--- src/rtl/lc3b_types.sv ---
// Shared LC-3b datapath types and constants used by the fetch stage.
package lc3b_types;

  typedef logic [15:0] lc3b_word;

  typedef enum logic [1:0] {
    S_REQ   = 2'd0,
    S_HOLD  = 2'd1,
    S_DRAIN = 2'd2
  } fetch_state_e;

  localparam lc3b_word RESET_PC   = 16'h0000;
  localparam lc3b_word INSN_BYTES = 16'd2;

  // Sequential successor address; wraps modulo 2^16 with no carry out.
  function automatic lc3b_word next_pc(input lc3b_word addr);
    return addr + INSN_BYTES;
  endfunction

endpackage

--- src/rtl/if_id_reg.sv ---
// IF/ID pipeline register: flush clears only the valid bit, load captures a new instruction.
module if_id_reg
  import lc3b_types::*;
(
  input  logic     clk,
  input  logic     reset,
  input  logic     load,
  input  logic     flush,
  input  lc3b_word ir_in,
  input  lc3b_word pc_in,
  output logic     valid,
  output lc3b_word ir,
  output lc3b_word pc
);

  logic     valid_q, valid_d;
  lc3b_word ir_q, ir_d;
  lc3b_word pc_q, pc_d;

  always_comb begin
    valid_d = valid_q;
    ir_d    = ir_q;
    pc_d    = pc_q;
    if (flush) begin
      valid_d = 1'b0;
    end else if (load) begin
      valid_d = 1'b1;
      ir_d    = ir_in;
      pc_d    = pc_in;
    end
  end

  always_ff @(posedge clk) begin
    if (reset) begin
      valid_q <= 1'b0;
      ir_q    <= '0;
      pc_q    <= '0;
    end else begin
      valid_q <= valid_d;
      ir_q    <= ir_d;
      pc_q    <= pc_d;
    end
  end

  assign valid = valid_q;
  assign ir    = ir_q;
  assign pc    = pc_q;

endmodule

--- src/rtl/if_stage.sv ---
// LC-3b instruction fetch: single outstanding imem request, one-word skid buffer
// for decode stalls, and a drain state that discards a response orphaned by a redirect.
module if_stage
  import lc3b_types::*;
(
  input  logic     clk,
  input  logic     reset,
  input  logic     stall,
  input  logic     redirect,
  input  lc3b_word redirect_pc,
  input  logic     imem_resp,
  input  lc3b_word imem_rdata,
  output logic     imem_read,
  output lc3b_word imem_address,
  output logic     if_id_valid,
  output lc3b_word if_id_ir,
  output lc3b_word if_id_pc
);

  fetch_state_e state_q, state_d;
  lc3b_word     pc_q, pc_d;
  lc3b_word     req_addr_q, req_addr_d;
  lc3b_word     buf_ir_q, buf_ir_d;
  lc3b_word     buf_pc_q, buf_pc_d;

  logic         id_load;
  logic         id_flush;
  lc3b_word     id_ir_in;
  lc3b_word     id_pc_in;
  lc3b_word     seq_pc;

  assign seq_pc = next_pc(req_addr_q);

  always_comb begin
    state_d    = state_q;
    pc_d       = pc_q;
    req_addr_d = req_addr_q;
    buf_ir_d   = buf_ir_q;
    buf_pc_d   = buf_pc_q;
    id_load    = 1'b0;
    id_flush   = 1'b0;
    id_ir_in   = imem_rdata;
    id_pc_in   = seq_pc;

    if (redirect) begin
      // Redirect wins over stall and response; any buffered word is stale.
      id_flush = 1'b1;
      buf_ir_d = '0;
      buf_pc_d = '0;
      case (state_q)
        S_REQ: begin
          pc_d = redirect_pc;
          if (imem_resp) begin
            req_addr_d = redirect_pc;
          end else begin
            state_d = S_DRAIN;
          end
        end
        S_HOLD: begin
          pc_d       = redirect_pc;
          req_addr_d = redirect_pc;
          state_d    = S_REQ;
        end
        S_DRAIN: begin
          pc_d = redirect_pc;
          if (imem_resp) begin
            req_addr_d = redirect_pc;
            state_d    = S_REQ;
          end
        end
        default: state_d = S_REQ;
      endcase
    end else begin
      case (state_q)
        S_REQ: begin
          if (imem_resp) begin
            if (stall) begin
              buf_ir_d = imem_rdata;
              buf_pc_d = seq_pc;
              state_d  = S_HOLD;
            end else begin
              id_load    = 1'b1;
              pc_d       = seq_pc;
              req_addr_d = seq_pc;
            end
          end else if (!stall) begin
            id_flush = 1'b1;
          end
        end
        S_HOLD: begin
          if (!stall) begin
            id_load    = 1'b1;
            id_ir_in   = buf_ir_q;
            id_pc_in   = buf_pc_q;
            pc_d       = buf_pc_q;
            req_addr_d = buf_pc_q;
            state_d    = S_REQ;
          end
        end
        S_DRAIN: begin
          // The orphaned response is discarded; refetch from the redirected pc.
          if (!stall) begin
            id_flush = 1'b1;
          end
          if (imem_resp) begin
            req_addr_d = pc_q;
            state_d    = S_REQ;
          end
        end
        default: state_d = S_REQ;
      endcase
    end
  end

  always_ff @(posedge clk) begin
    if (reset) begin
      state_q    <= S_REQ;
      pc_q       <= RESET_PC;
      req_addr_q <= RESET_PC;
      buf_ir_q   <= '0;
      buf_pc_q   <= '0;
    end else begin
      state_q    <= state_d;
      pc_q       <= pc_d;
      req_addr_q <= req_addr_d;
      buf_ir_q   <= buf_ir_d;
      buf_pc_q   <= buf_pc_d;
    end
  end

  assign imem_read    = (state_q != S_HOLD);
  assign imem_address = req_addr_q;

  if_id_reg u_if_id_reg (
    .clk   (clk),
    .reset (reset),
    .load  (id_load),
    .flush (id_flush),
    .ir_in (id_ir_in),
    .pc_in (id_pc_in),
    .valid (if_id_valid),
    .ir    (if_id_ir),
    .pc    (if_id_pc)
  );

endmodule

--- config.mk ---
export PLATFORM = ihp-sg13g2
export DESIGN_NAME = if_stage
export DESIGN_NICKNAME = d
export VERILOG_FILES = /design/src/rtl/lc3b_types.sv /design/src/rtl/if_id_reg.sv /design/src/rtl/if_stage.sv
export SDC_FILE = /design/constraint.sdc
export NUM_CORES = 1
export LEC_CHECK = 0
export BUFFER_PORTS_ARGS = -buffer_cell sg13g2_buf_4
export CAP_MARGIN = 20
export CORE_ASPECT_RATIO = 0.8
export CORE_MARGIN = 20
export CORE_UTILIZATION = 58
export DETAILED_ROUTE_END_ITERATION = 16
export PLACE_DENSITY_LB_ADDON = 0.08
export SLEW_MARGIN = 30
export SYNTH_ARGS = -nofsm -noshare
export SYNTH_HDL_FRONTEND = slang
export SYNTH_SLANG_ARGS = --single-unit
export TNS_END_PERCENT = 100
--- constraint.sdc ---
create_clock -name clk -period 1.4 [get_ports clk]
set_input_delay 0.28 -clock clk [delete_from_list [all_inputs] [get_ports clk]]
set_output_delay 0.28 -clock clk [all_outputs]
set_load 0.01 [all_outputs]
==> flow_metrics.py, run 1 <==
metrics = {
    "final_layout": {
        "antenna_cells": 0,
        "n_fill_cell": 785,
        "finish.instance_area_um2": 13500,
        "drive_above_1_share": 0.156,
        "syn_to_final_growth_pct": 29.0,
        "fin_nets": 962,
        "post-route-util": 0.767,
    },
    "clock_network": {
        "numCtsBuffers": 17,
        "clk_latency_ns": 0.30,
        "cts_hold_buf": 0,
        "clockBufferDepth": 2,
        "clk_pin_slew_ns": 0.03,
        "cts_tree": "built",
        "cts.sinks": 99,
        "cts.htree.levels": 4,
        "clock-root-buffer": "buf_8",
    },
    "yosys": {
        "yosys.area.top_type_share": 0.465,
        "synth_ff_type": "dfrbpq_1",
        "ys_seq_area_frac": 0.465,
        "synth-compound-area-share": 0.172,
        "synth-simple-area-share": 0.211,
        "synth-xor-area-share": 0.0195,
        "synth_area_um2": 10400,
        "yosys_warnings": 1,
        "synth.area.top_cells": "dfrbpq_1 (46%), o21ai_1 (6.5%), a21oi_1 (6.0%)",
        "syn_area_per_cell_um2": 15.6,
        "synth_cells": 669,
        "synth.mux.area_fraction": 0.0504,
        "ys_types": 36,
        "synth_comb_area_leader": "simple AND/OR/NAND/NOR gates",
        "ys_ff_latch": 99,
        "synth_top_area_cell": "dfrbpq_1",
    },
    "floorplan": {
        "well_tap_count": 0,
        "die_y_um": 160,
        "dieArea_um2": 30400,
        "core_um2": 17500,
        "dieWidth_um": 190,
        "initial_core_util": 0.595,
        "num_rows": 31,
        "io_pins": 87,
    },
    "sta": {
        "hold_viol": 0,
        "relSlewSlack": 0.875,
        "setup_viol_count_final": 0,
        "slew_viol_final": 0,
        "tns_ns": 0,
        "drv_fanout": 1,
        "skew_ns": 0.00724,
        "fin_ws_ns": 0.0975,
        "fmax_ghz": 0.768,
        "hold_ws_ns": 0.135,
        "fin_crit_ns": 1.30,
        "fin_crit_sh": 0.930,
        "worst_pin_slew_ns": 0.314,
    },
    "power": {
        "power.leakage_nw": 346,
        "p_per_area_nw_per_um2": 550,
        "peakVddDrop_v": 0.0107,
    },
    "placement": {
        "pre_cts_ws_ns": 0.0533,
        "detailed_place_hpwl_um": 18100,
        "place_congestion": 0.509,
        "placed_area_um2": 12500,
        "io_buffer_count": 86,
    },
    "critical_path": {
        "worstPathRequired_ns": 1.55,
        "critical-path-top-delay-family": "buffers and inverters",
        "cp-end-kind": "flip-flop",
        "cp_common_cell": "buf_2",
        "slowest_delay_ns": 0.20,
        "start_kind": "flip-flop",
        "critPathSlowestCell": "dfrbpq_1",
        "critPathKind": "flip-flop to flip-flop",
        "crit_buf_inv": 3,
        "path_cells": "buf_2 -> nor2_2 -> o21ai_1 -> buf_1 -> nand2_2 -> buf_2 -> nand2_1 -> a221oi_1",
        "crit_fanout": 7,
        "critPathArrivalTime_ns": 1.45,
    },
    "global_route": {
        "grt_pass1_vias": 5425,
        "grt_pass1_wl_um": 36400,
        "antenna_found_initial": 0,
        "grtUsageTotal": 0.103,
        "overflow": 0,
        "grt_max_degree": 17,
    },
    "routing": {
        "vias_per_cell": 5.96,
        "vias": 5574,
        "drt_first_pass_iters": 5,
        "avgRoutedWirePerCell_um": 24.9,
        "detail-route-antenna-nets": 0,
        "post-route-drc-count": 0,
        "drt-total-wl_um": 23300,
        "first_iter_violations": 385,
    },
    "run_status": {
        "violations": "fanout limit",
        "status": "finished with violations",
    },
    "hold_path": {
        "hold_path.class": "input port to flip-flop",
    },
    "flow_run": {
        "drv_cap": 0,
    },
}
repair_timing:
item / CTS / global route
setup endpoints to repair: 0 / 27
setup buffers: 0 / 8
gates resized for setup: 0 / 11
final cells by class:
type | count | area (um^2) | share of cell area
tie | 99 | 719 | 0.0534
clock inverter | 13 | 70.8 | 0.00526
timing repair buffer | 200 | 2230 | 0.166
multi-input combinational | 488 | 4730 | 0.352
sequential | 99 | 4850 | 0.360
inverter | 20 | 111 | 0.00822
clock buffer | 17 | 749 | 0.0557
worst paths after layout:
kind | start | to | slack [ns] | cells past startpoint
max reg2reg | state_q[0]$_SDFFE_PP0P_ | pc_q[9]$_SDFFE_PP0P_ | 0.1 | 8
max | state_q[0]$_SDFFE_PP0P_ | pc_q[9]$_SDFFE_PP0P_ | 0.1 | 8
min | imem_resp | state_q[1]$_SDFFE_PP0P_ | 0.14 | 2
min reg2reg | u_if_id_reg.pc[4]$_SDFFE_PP0P_ | u_if_id_reg.pc[4]$_SDFFE_PP0P_ | 0.29 | 2
per-stage QoR:
| stage | std cells | power (mW) |
|---|---|---|
| after floorplan | 767 | 4.50 |
| after global placement | 898 | 4.76 |
| after detailed placement | 898 | 4.78 |
| after CTS | 928 | 7.40 |
| after global routing | 936 | 7.60 |
| final | 936 | 7.40 |
registers in the layout, indices dropped and copies added (netlist names):
| name | count |
|---|---|
| buf_ir_q | 16 |
| buf_pc_q | 16 |
| imem_address | 16 |
| pc_q | 16 |
| u_if_id_reg.ir | 16 |
| u_if_id_reg.pc | 16 |
| state_q | 2 |
| u_if_id_reg.valid | 1 |
cells by family (layout without fill, tap and decap cells):
family	after synthesis	count (layout)
flip-flops	99	99
other	1	99
AND/OR/NAND/NOR	263	263
multiplexers	29	29
buffers and inverters	81	250
XOR/XNOR	14	14
AO/OA/AOI/OAI	182	182
per-layer routing:
metal / vias up / track usage / wire length [um]
Metal1: 2819 / - / -
Metal2: 2510 / 0.270 / 12400
Metal3: 243 / 0.155 / 9840
Metal4: 2 / 0.00161 / 1130
Metal5: - / 0 / 3
placed cells by master, fill, tap and decap left out, types with 10 or more instances in the layout:
cell	netlist	final
inv_1	19	32
tiehi	1	99
nand2_1	80	80
mux2_1	29	29
nand3_1	15	15
dfrbpq_1	99	99
o21ai_1	75	75
buf_16	2	16
buf_1	22	85
nor2_1	85	85
buf_4	8	91
a22oi_1	15	15
xnor2_1	10	10
a221oi_1	18	18
buf_2	21	19
a21oi_1	69	68
nor3_1	32	32
power breakdown:
part / total, mW / switching [mW] / internal, mW
Sequential: 4.05 / 0.0584 / 3.99
Clock: 2.62 / 0.882 / 1.74
Combinational: 0.728 / 0.412 / 0.315
cells in the mapped netlist, types with 8 or more instances:
cell,n
a21oi_1,69
a221oi_1,18
a22oi_1,15
and2_1,9
buf_1,22
buf_2,21
buf_4,8
buf_8,8
dfrbpq_1,99
inv_1,19
mux2_1,29
nand2_1,80
nand3_1,15
nor2_1,85
nor3_1,32
o21ai_1,75
xnor2_1,10
(Power assumes the default switching activity.)
==> run 2: changes to the inputs <==
==> constraint.sdc (replaced) <==
create_clock -name clk -period 1.4 [get_ports clk]
set_input_delay 0 -clock clk [delete_from_list [all_inputs] [get_ports clk]]
set_output_delay 0 -clock clk [all_outputs]
set_load 0.01 [all_outputs]
==> run 2 against run 1 <==
Against the previous run: the flow still finishes with violations (fanout limit); global-route usage rose by 0.24 points; sequential power barely moved; critical path depth fell by 2; core utilization rose by 1.4 points; register-to-register slack got worse by 0.02 ns; via count rose by 0.59%; cell area rose by 1.8%; hold slack got worse by 0.12 ns; clock skew fell by 0.0026 ns; power rose by 0.28%.
==> flow_metrics.py, run 2 (synthesized netlist as in run 1, its figures left out) <==
metrics = {
    "critical_path": {
        "worstPathRequired_ns": 1.58,
        "cp-end-kind": "flip-flop",
        "crit_fanout": 5,
        "critPathKind": "flip-flop to flip-flop",
        "critPathArrivalTime_ns": 1.51,
        "start_kind": "flip-flop",
        "r2r_cells": 6,
    },
    "floorplan": {
        "core_um2": 17500,
        "well_tap_count": 0,
        "die_y_um": 160,
        "dieArea_um2": 30400,
        "initial_core_util": 0.595,
        "dieWidth_um": 190,
        "num_rows": 31,
        "io_pins": 87,
    },
    "routing": {
        "post-route-drc-count": 0,
        "dr_wl_metal4_um": 1040,
        "avgRoutedWirePerCell_um": 25.0,
        "vias": 5607,
        "metal3_wirelength_um": 10100,
        "drt-total-wl_um": 23600,
        "wl_metal2_um": 12500,
        "first_iter_violations": 329,
        "drt_first_pass_iters": 5,
        "vias_per_cell": 5.93,
        "detail-route-antenna-nets": 0,
    },
    "global_route": {
        "grt_pass1_vias": 5662,
        "grtUsageTotal": 0.106,
        "grt_max_degree": 17,
        "antenna_found_initial": 0,
        "grt_pass1_wl_um": 37500,
        "overflow": 0,
    },
    "sta": {
        "fin_ws_ns": 0.0727,
        "fin_crit_ns": 1.33,
        "worst_pin_slew_ns": 0.510,
        "skew_ns": 0.00467,
        "relSlewSlack": 0.796,
        "fmax_ghz": 0.753,
        "drv_fanout": 1,
        "setup_viol_count_final": 0,
        "grt_setup_unrepaired": "true",
        "slew_viol_final": 0,
        "hold_viol": 0,
        "fin_crit_sh": 0.948,
        "tns_ns": 0,
    },
    "flow_run": {
        "drv_cap": 0,
    },
    "clock_network": {
        "cts.sinks": 99,
        "numCtsBuffers": 17,
        "clk_pin_slew_ns": 0.03,
        "clock-root-buffer": "buf_8",
        "cts_tree": "built",
        "clk_latency_ns": 0.30,
        "clockBufferDepth": 2,
        "cts.htree.levels": 4,
    },
    "placement": {
        "io_buffer_count": 86,
        "place_congestion": 0.505,
        "placed_area_um2": 12400,
        "pre_cts_ws_ns": 0.0115,
        "detailed_place_hpwl_um": 18100,
    },
    "run_status": {
        "status": "finished with violations",
        "violations": "fanout limit",
    },
    "hold_path": {
        "holdPathStages": 5,
        "hold_path.class": "input port to flip-flop",
    },
    "final_layout": {
        "n_fill_cell": 775,
        "most-common-layout-cells": "dfrbpq_1 (99), tiehi (99), buf_4 (90)",
        "syn_to_final_growth_pct": 31.3,
        "drive_above_1_share": 0.149,
        "antenna_cells": 0,
        "post-route-util": 0.781,
        "fin_nets": 972,
        "finish.instance_area_um2": 13700,
    },
    "power": {
        "p_per_area_nw_per_um2": 541,
        "peakVddDrop_v": 0.00972,
        "power.leakage_nw": 331,
    },
}
## run 2: cell count changes in the layout (fill, tap and decap cells not counted), sizes merged
cell,before,now
buf,217,199
dlygate4sd3,0,28
## run 2: area by class of cell
cell class	count	area, um^2	share of cell area
Sequential cell	99	4850	0.354
Inverter	20	112	0.00821
Tie cell	99	719	0.0524
Clock buffer	17	749	0.0547
Multi-Input combinational cell	488	4720	0.345
Timing Repair Buffer	210	2480	0.181
Clock inverter	13	70.8	0.00516
## run 2: metrics by stage
stage	std cells	hold WS, ns	power (mW)
after floorplan	767	0.0614	4.50
after global placement	880	0.173	4.75
after detailed placement	880	0.178	4.76
final	946	0.0151	7.42
after global routing	946	0.0156	7.64
after CTS	938	0.000714	7.43
## run 2: worst paths after layout
kind | slack (ns) | to | from
worst max register to register | 0.07 | pc_q[12]$_SDFFE_PP0P_ | imem_address[1]$_SDFFE_PP0P_
worst min-delay path | 0.02 | pc_q[6]$_SDFFE_PP0P_ | redirect_pc[6]
worst min register to register | 0.30 | u_if_id_reg.pc[4]$_SDFFE_PP0P_ | u_if_id_reg.pc[4]$_SDFFE_PP0P_
worst max-delay path | 0.07 | pc_q[12]$_SDFFE_PP0P_ | imem_address[1]$_SDFFE_PP0P_
## run 2: worst max-delay path, stage by stage (launching register included)
cell,delay (ns)
dfrbpq_1,0.22
and4_2,0.26
buf_1,0.11
and4_1,0.18
xnor2_1,0.20
a221oi_1,0.12
a21o_1,0.13
## run 2: where the power goes
part	internal [mW]	switching, mW
Combinational	0.340	0.406
Sequential	3.99	0.0621
Clock	1.74	0.881
## run 2: what timing repair did
| item | 4_1_cts | 5_1_grt |
|---|---|---|
| gates resized for setup | 1 | 7 |
| hold buffers | 28 | 0 |
| gates cloned | 0 | 0 |
| hold endpoints to repair | 46 | 0 |
| setup buffers | 0 | 8 |
| pin swaps | 1 | 5 |
| setup endpoints to repair | 1 | 48 |
## run 2: per-layer routing
| metal | GRT usage | vias up | part of all wire |
|---|---|---|---|
| Metal1 | - | 2846 | - |
| Metal2 | 0.274 | 2543 | 0.53 |
| Metal3 | 0.160 | 216 | 0.43 |
| Metal4 | 0.00205 | 2 | 0.044 |
| Metal5 | 0 | - | 0.0010 |
==> run 3: changes to the inputs <==
--- a/config.mk
+++ b/config.mk
@@ -5,12 +5,12 @@
 export SDC_FILE = /design/constraint.sdc
 export NUM_CORES = 1
 export LEC_CHECK = 0
-export BUFFER_PORTS_ARGS = -buffer_cell sg13g2_buf_4
 export CAP_MARGIN = 20
 export CORE_ASPECT_RATIO = 0.8
 export CORE_MARGIN = 20
-export CORE_UTILIZATION = 58
+export CORE_UTILIZATION = 63
 export DETAILED_ROUTE_END_ITERATION = 16
+export DONT_BUFFER_PORTS = 1
 export PLACE_DENSITY_LB_ADDON = 0.08
 export SLEW_MARGIN = 30
 export SYNTH_ARGS = -nofsm -noshare
==> run 3 against run 2 <==
Against the previous run: non-clock buffer count fell by 64; final cell count down 6.8%; wire length grew 9.3%; sequential power is essentially flat; the run ends with hold timing, fanout limit unresolved; critical endpoint is now pc_q[6]$_SDFFE_PP0P_; clock power about the same; largest power group unchanged; combinational power fell by 10%.
==> flow_metrics.py, run 3 (synthesized netlist as in run 1, its figures left out) <==
metrics = {
    "run_status": {
        "status": "finished with violations",
        "violations": "hold timing, fanout limit",
    },
    "floorplan": {
        "dieWidth_um": 184,
        "core_um2": 15700,
        "well_tap_count": 0,
        "die_y_um": 155,
        "dieArea_um2": 28500,
        "io_pins": 87,
        "initial_core_util": 0.663,
        "num_rows": 29,
    },
    "hold_path": {
        "hold_path.class": "input port to flip-flop",
    },
    "clock_network": {
        "clockBufferDepth": 2,
        "cts.sinks": 99,
        "clk_latency_ns": 0.30,
        "clock-root-buffer": "buf_8",
        "cts_tree": "built",
        "clk_pin_slew_ns": 0.03,
        "cts.htree.levels": 4,
        "numCtsBuffers": 17,
    },
    "final_layout": {
        "fin_nets": 908,
        "syn_to_final_growth_pct": 23.4,
        "antenna_cells": 0,
        "drive_above_1_share": 0.0680,
        "fin_cells": 882,
        "finish.instance_area_um2": 12900,
        "post-route-util": 0.819,
        "most-common-layout-cells": "dfrbpq_1 (99), tiehi (99), nor2_1 (85)",
    },
    "power": {
        "peakVddDrop_v": 0.0134,
        "power.leakage_nw": 277,
        "p_per_area_nw_per_um2": 573,
    },
    "critical_path": {
        "critPathArrivalTime_ns": 1.53,
        "path_cells": "dlygate4sd3_1 -> inv_1 -> o21ai_1 -> buf_2 -> and2_1 -> buf_2 -> o21ai_1 -> a21oi_1",
        "crit_buf_inv": 4,
        "crit_fanout": 19,
        "critPathKind": "input port to flip-flop",
        "worstPathRequired_ns": 1.57,
        "cp-end-kind": "flip-flop",
        "critical-path-top-delay-family": "buffers and inverters",
        "start_kind": "input port",
        "critPathSlowestCell": "dlygate4sd3_1",
        "slowest_delay_ns": 0.46,
    },
    "placement": {
        "dp.cells": 789,
        "detailed_place_hpwl_um": 17600,
        "place_congestion": 0.510,
        "placed_area_um2": 11100,
        "io_buffer_count": 0,
        "pre_cts_ws_ns": 0.115,
    },
    "routing": {
        "detail-route-antenna-nets": 0,
        "drt_first_pass_iters": 4,
        "post-route-drc-count": 0,
        "drt-total-wl_um": 25800,
        "first_iter_violations": 395,
        "vias_per_cell": 6.53,
        "avgRoutedWirePerCell_um": 29.3,
        "vias": 5756,
    },
    "global_route": {
        "grt_pass1_wl_um": 38800,
        "grt_max_degree": 49,
        "overflow": 0,
        "antenna_found_initial": 0,
        "grtUsageTotal": 0.120,
        "grt_pass1_vias": 5471,
    },
    "sta": {
        "relSlewSlack": 0.867,
        "hold_ws_ns": -0.0206,
        "fin_crit_ns": 1.37,
        "setup_viol_count_final": 0,
        "drv_fanout": 2,
        "hold_viol": 3,
        "skew_ns": 0.0117,
        "worst_pin_slew_ns": 0.334,
        "fin_ws_ns": 0.0335,
        "slew_viol_final": 0,
        "fin_crit_sh": 0.976,
        "tns_ns": 0,
        "fmax_ghz": 0.732,
    },
    "flow_run": {
        "drv_cap": 0,
    },
}
[run 3: cell types whose count changed in the layout (fill, tap and decap cells not counted), sizes merged]
| cell | delta |
|---|---|
| buf | -83 |
| dlygate4sd3 | +19 |
[run 3: final timing paths]
kind / start / end / slack [ns] / depth (start not counted)
worst min register to register: buf_ir_q[15]$_SDFFE_PP0P_ / buf_ir_q[15]$_SDFFE_PP0P_ / 0.30 / 2
worst min-delay path: redirect / imem_address[5]$_SDFFE_PP0P_ / -0.02 / 4
worst max register to register: state_q[0]$_SDFFE_PP0P_ / buf_pc_q[14]$_SDFFE_PP0P_ / 0.04 / 7
worst max-delay path: redirect / pc_q[6]$_SDFFE_PP0P_ / 0.03 / 8
[run 3: timing repair]
action                     in CTS  in global routing
gates resized for setup         0                  2
hold buffers                   44                  4
setup endpoints to repair       0                 15
setup buffers                   0                 10
hold endpoints to repair       83                 44
[run 3: power breakdown]
| part | switching, mW | internal, mW |
|---|---|---|
| combinational | 0.396 | 0.276 |
| sequential | 0.0758 | 3.99 |
| clock | 0.902 | 1.74 |
| total | 1.37 | 6.00 |
[run 3: layout make-up]
type | count | area [um^2]
repair buffers | 146 | 1660
inverters | 20 | 111
multi-input cells | 488 | 4720
fillers | 579 | 2850
clock buffers | 17 | 749
clock inverters | 13 | 70.8
flip-flops and latches | 99 | 4850
tie cells | 99 | 719
[run 3: per-layer routing]
layer	up-vias	track usage	wire (um)
Metal5	-	0.00111	138
Metal4	20	0.00528	2050
Metal1	2705	-	-
Metal3	370	0.189	11400
Metal2	2661	0.300	12200
[run 3: worst register-to-register path: stages, from the launching register on]
cell,delay [ns]
dfrbpq_1,0.20
buf_2,0.12
inv_1,0.21
nand3_1,0.21
buf_2,0.18
buf_1,0.15
nor2_1,0.10
nor2_1,0.07
[run 3: metrics by stage]
step	hold WS, ns	power, mW
after global placement	0.0745	4.59
after floorplan	0.0614	4.50
after CTS	-0.245	7.34
after detailed placement	0.0737	4.61
final	-0.0206	7.38
after global routing	0.00386	7.56
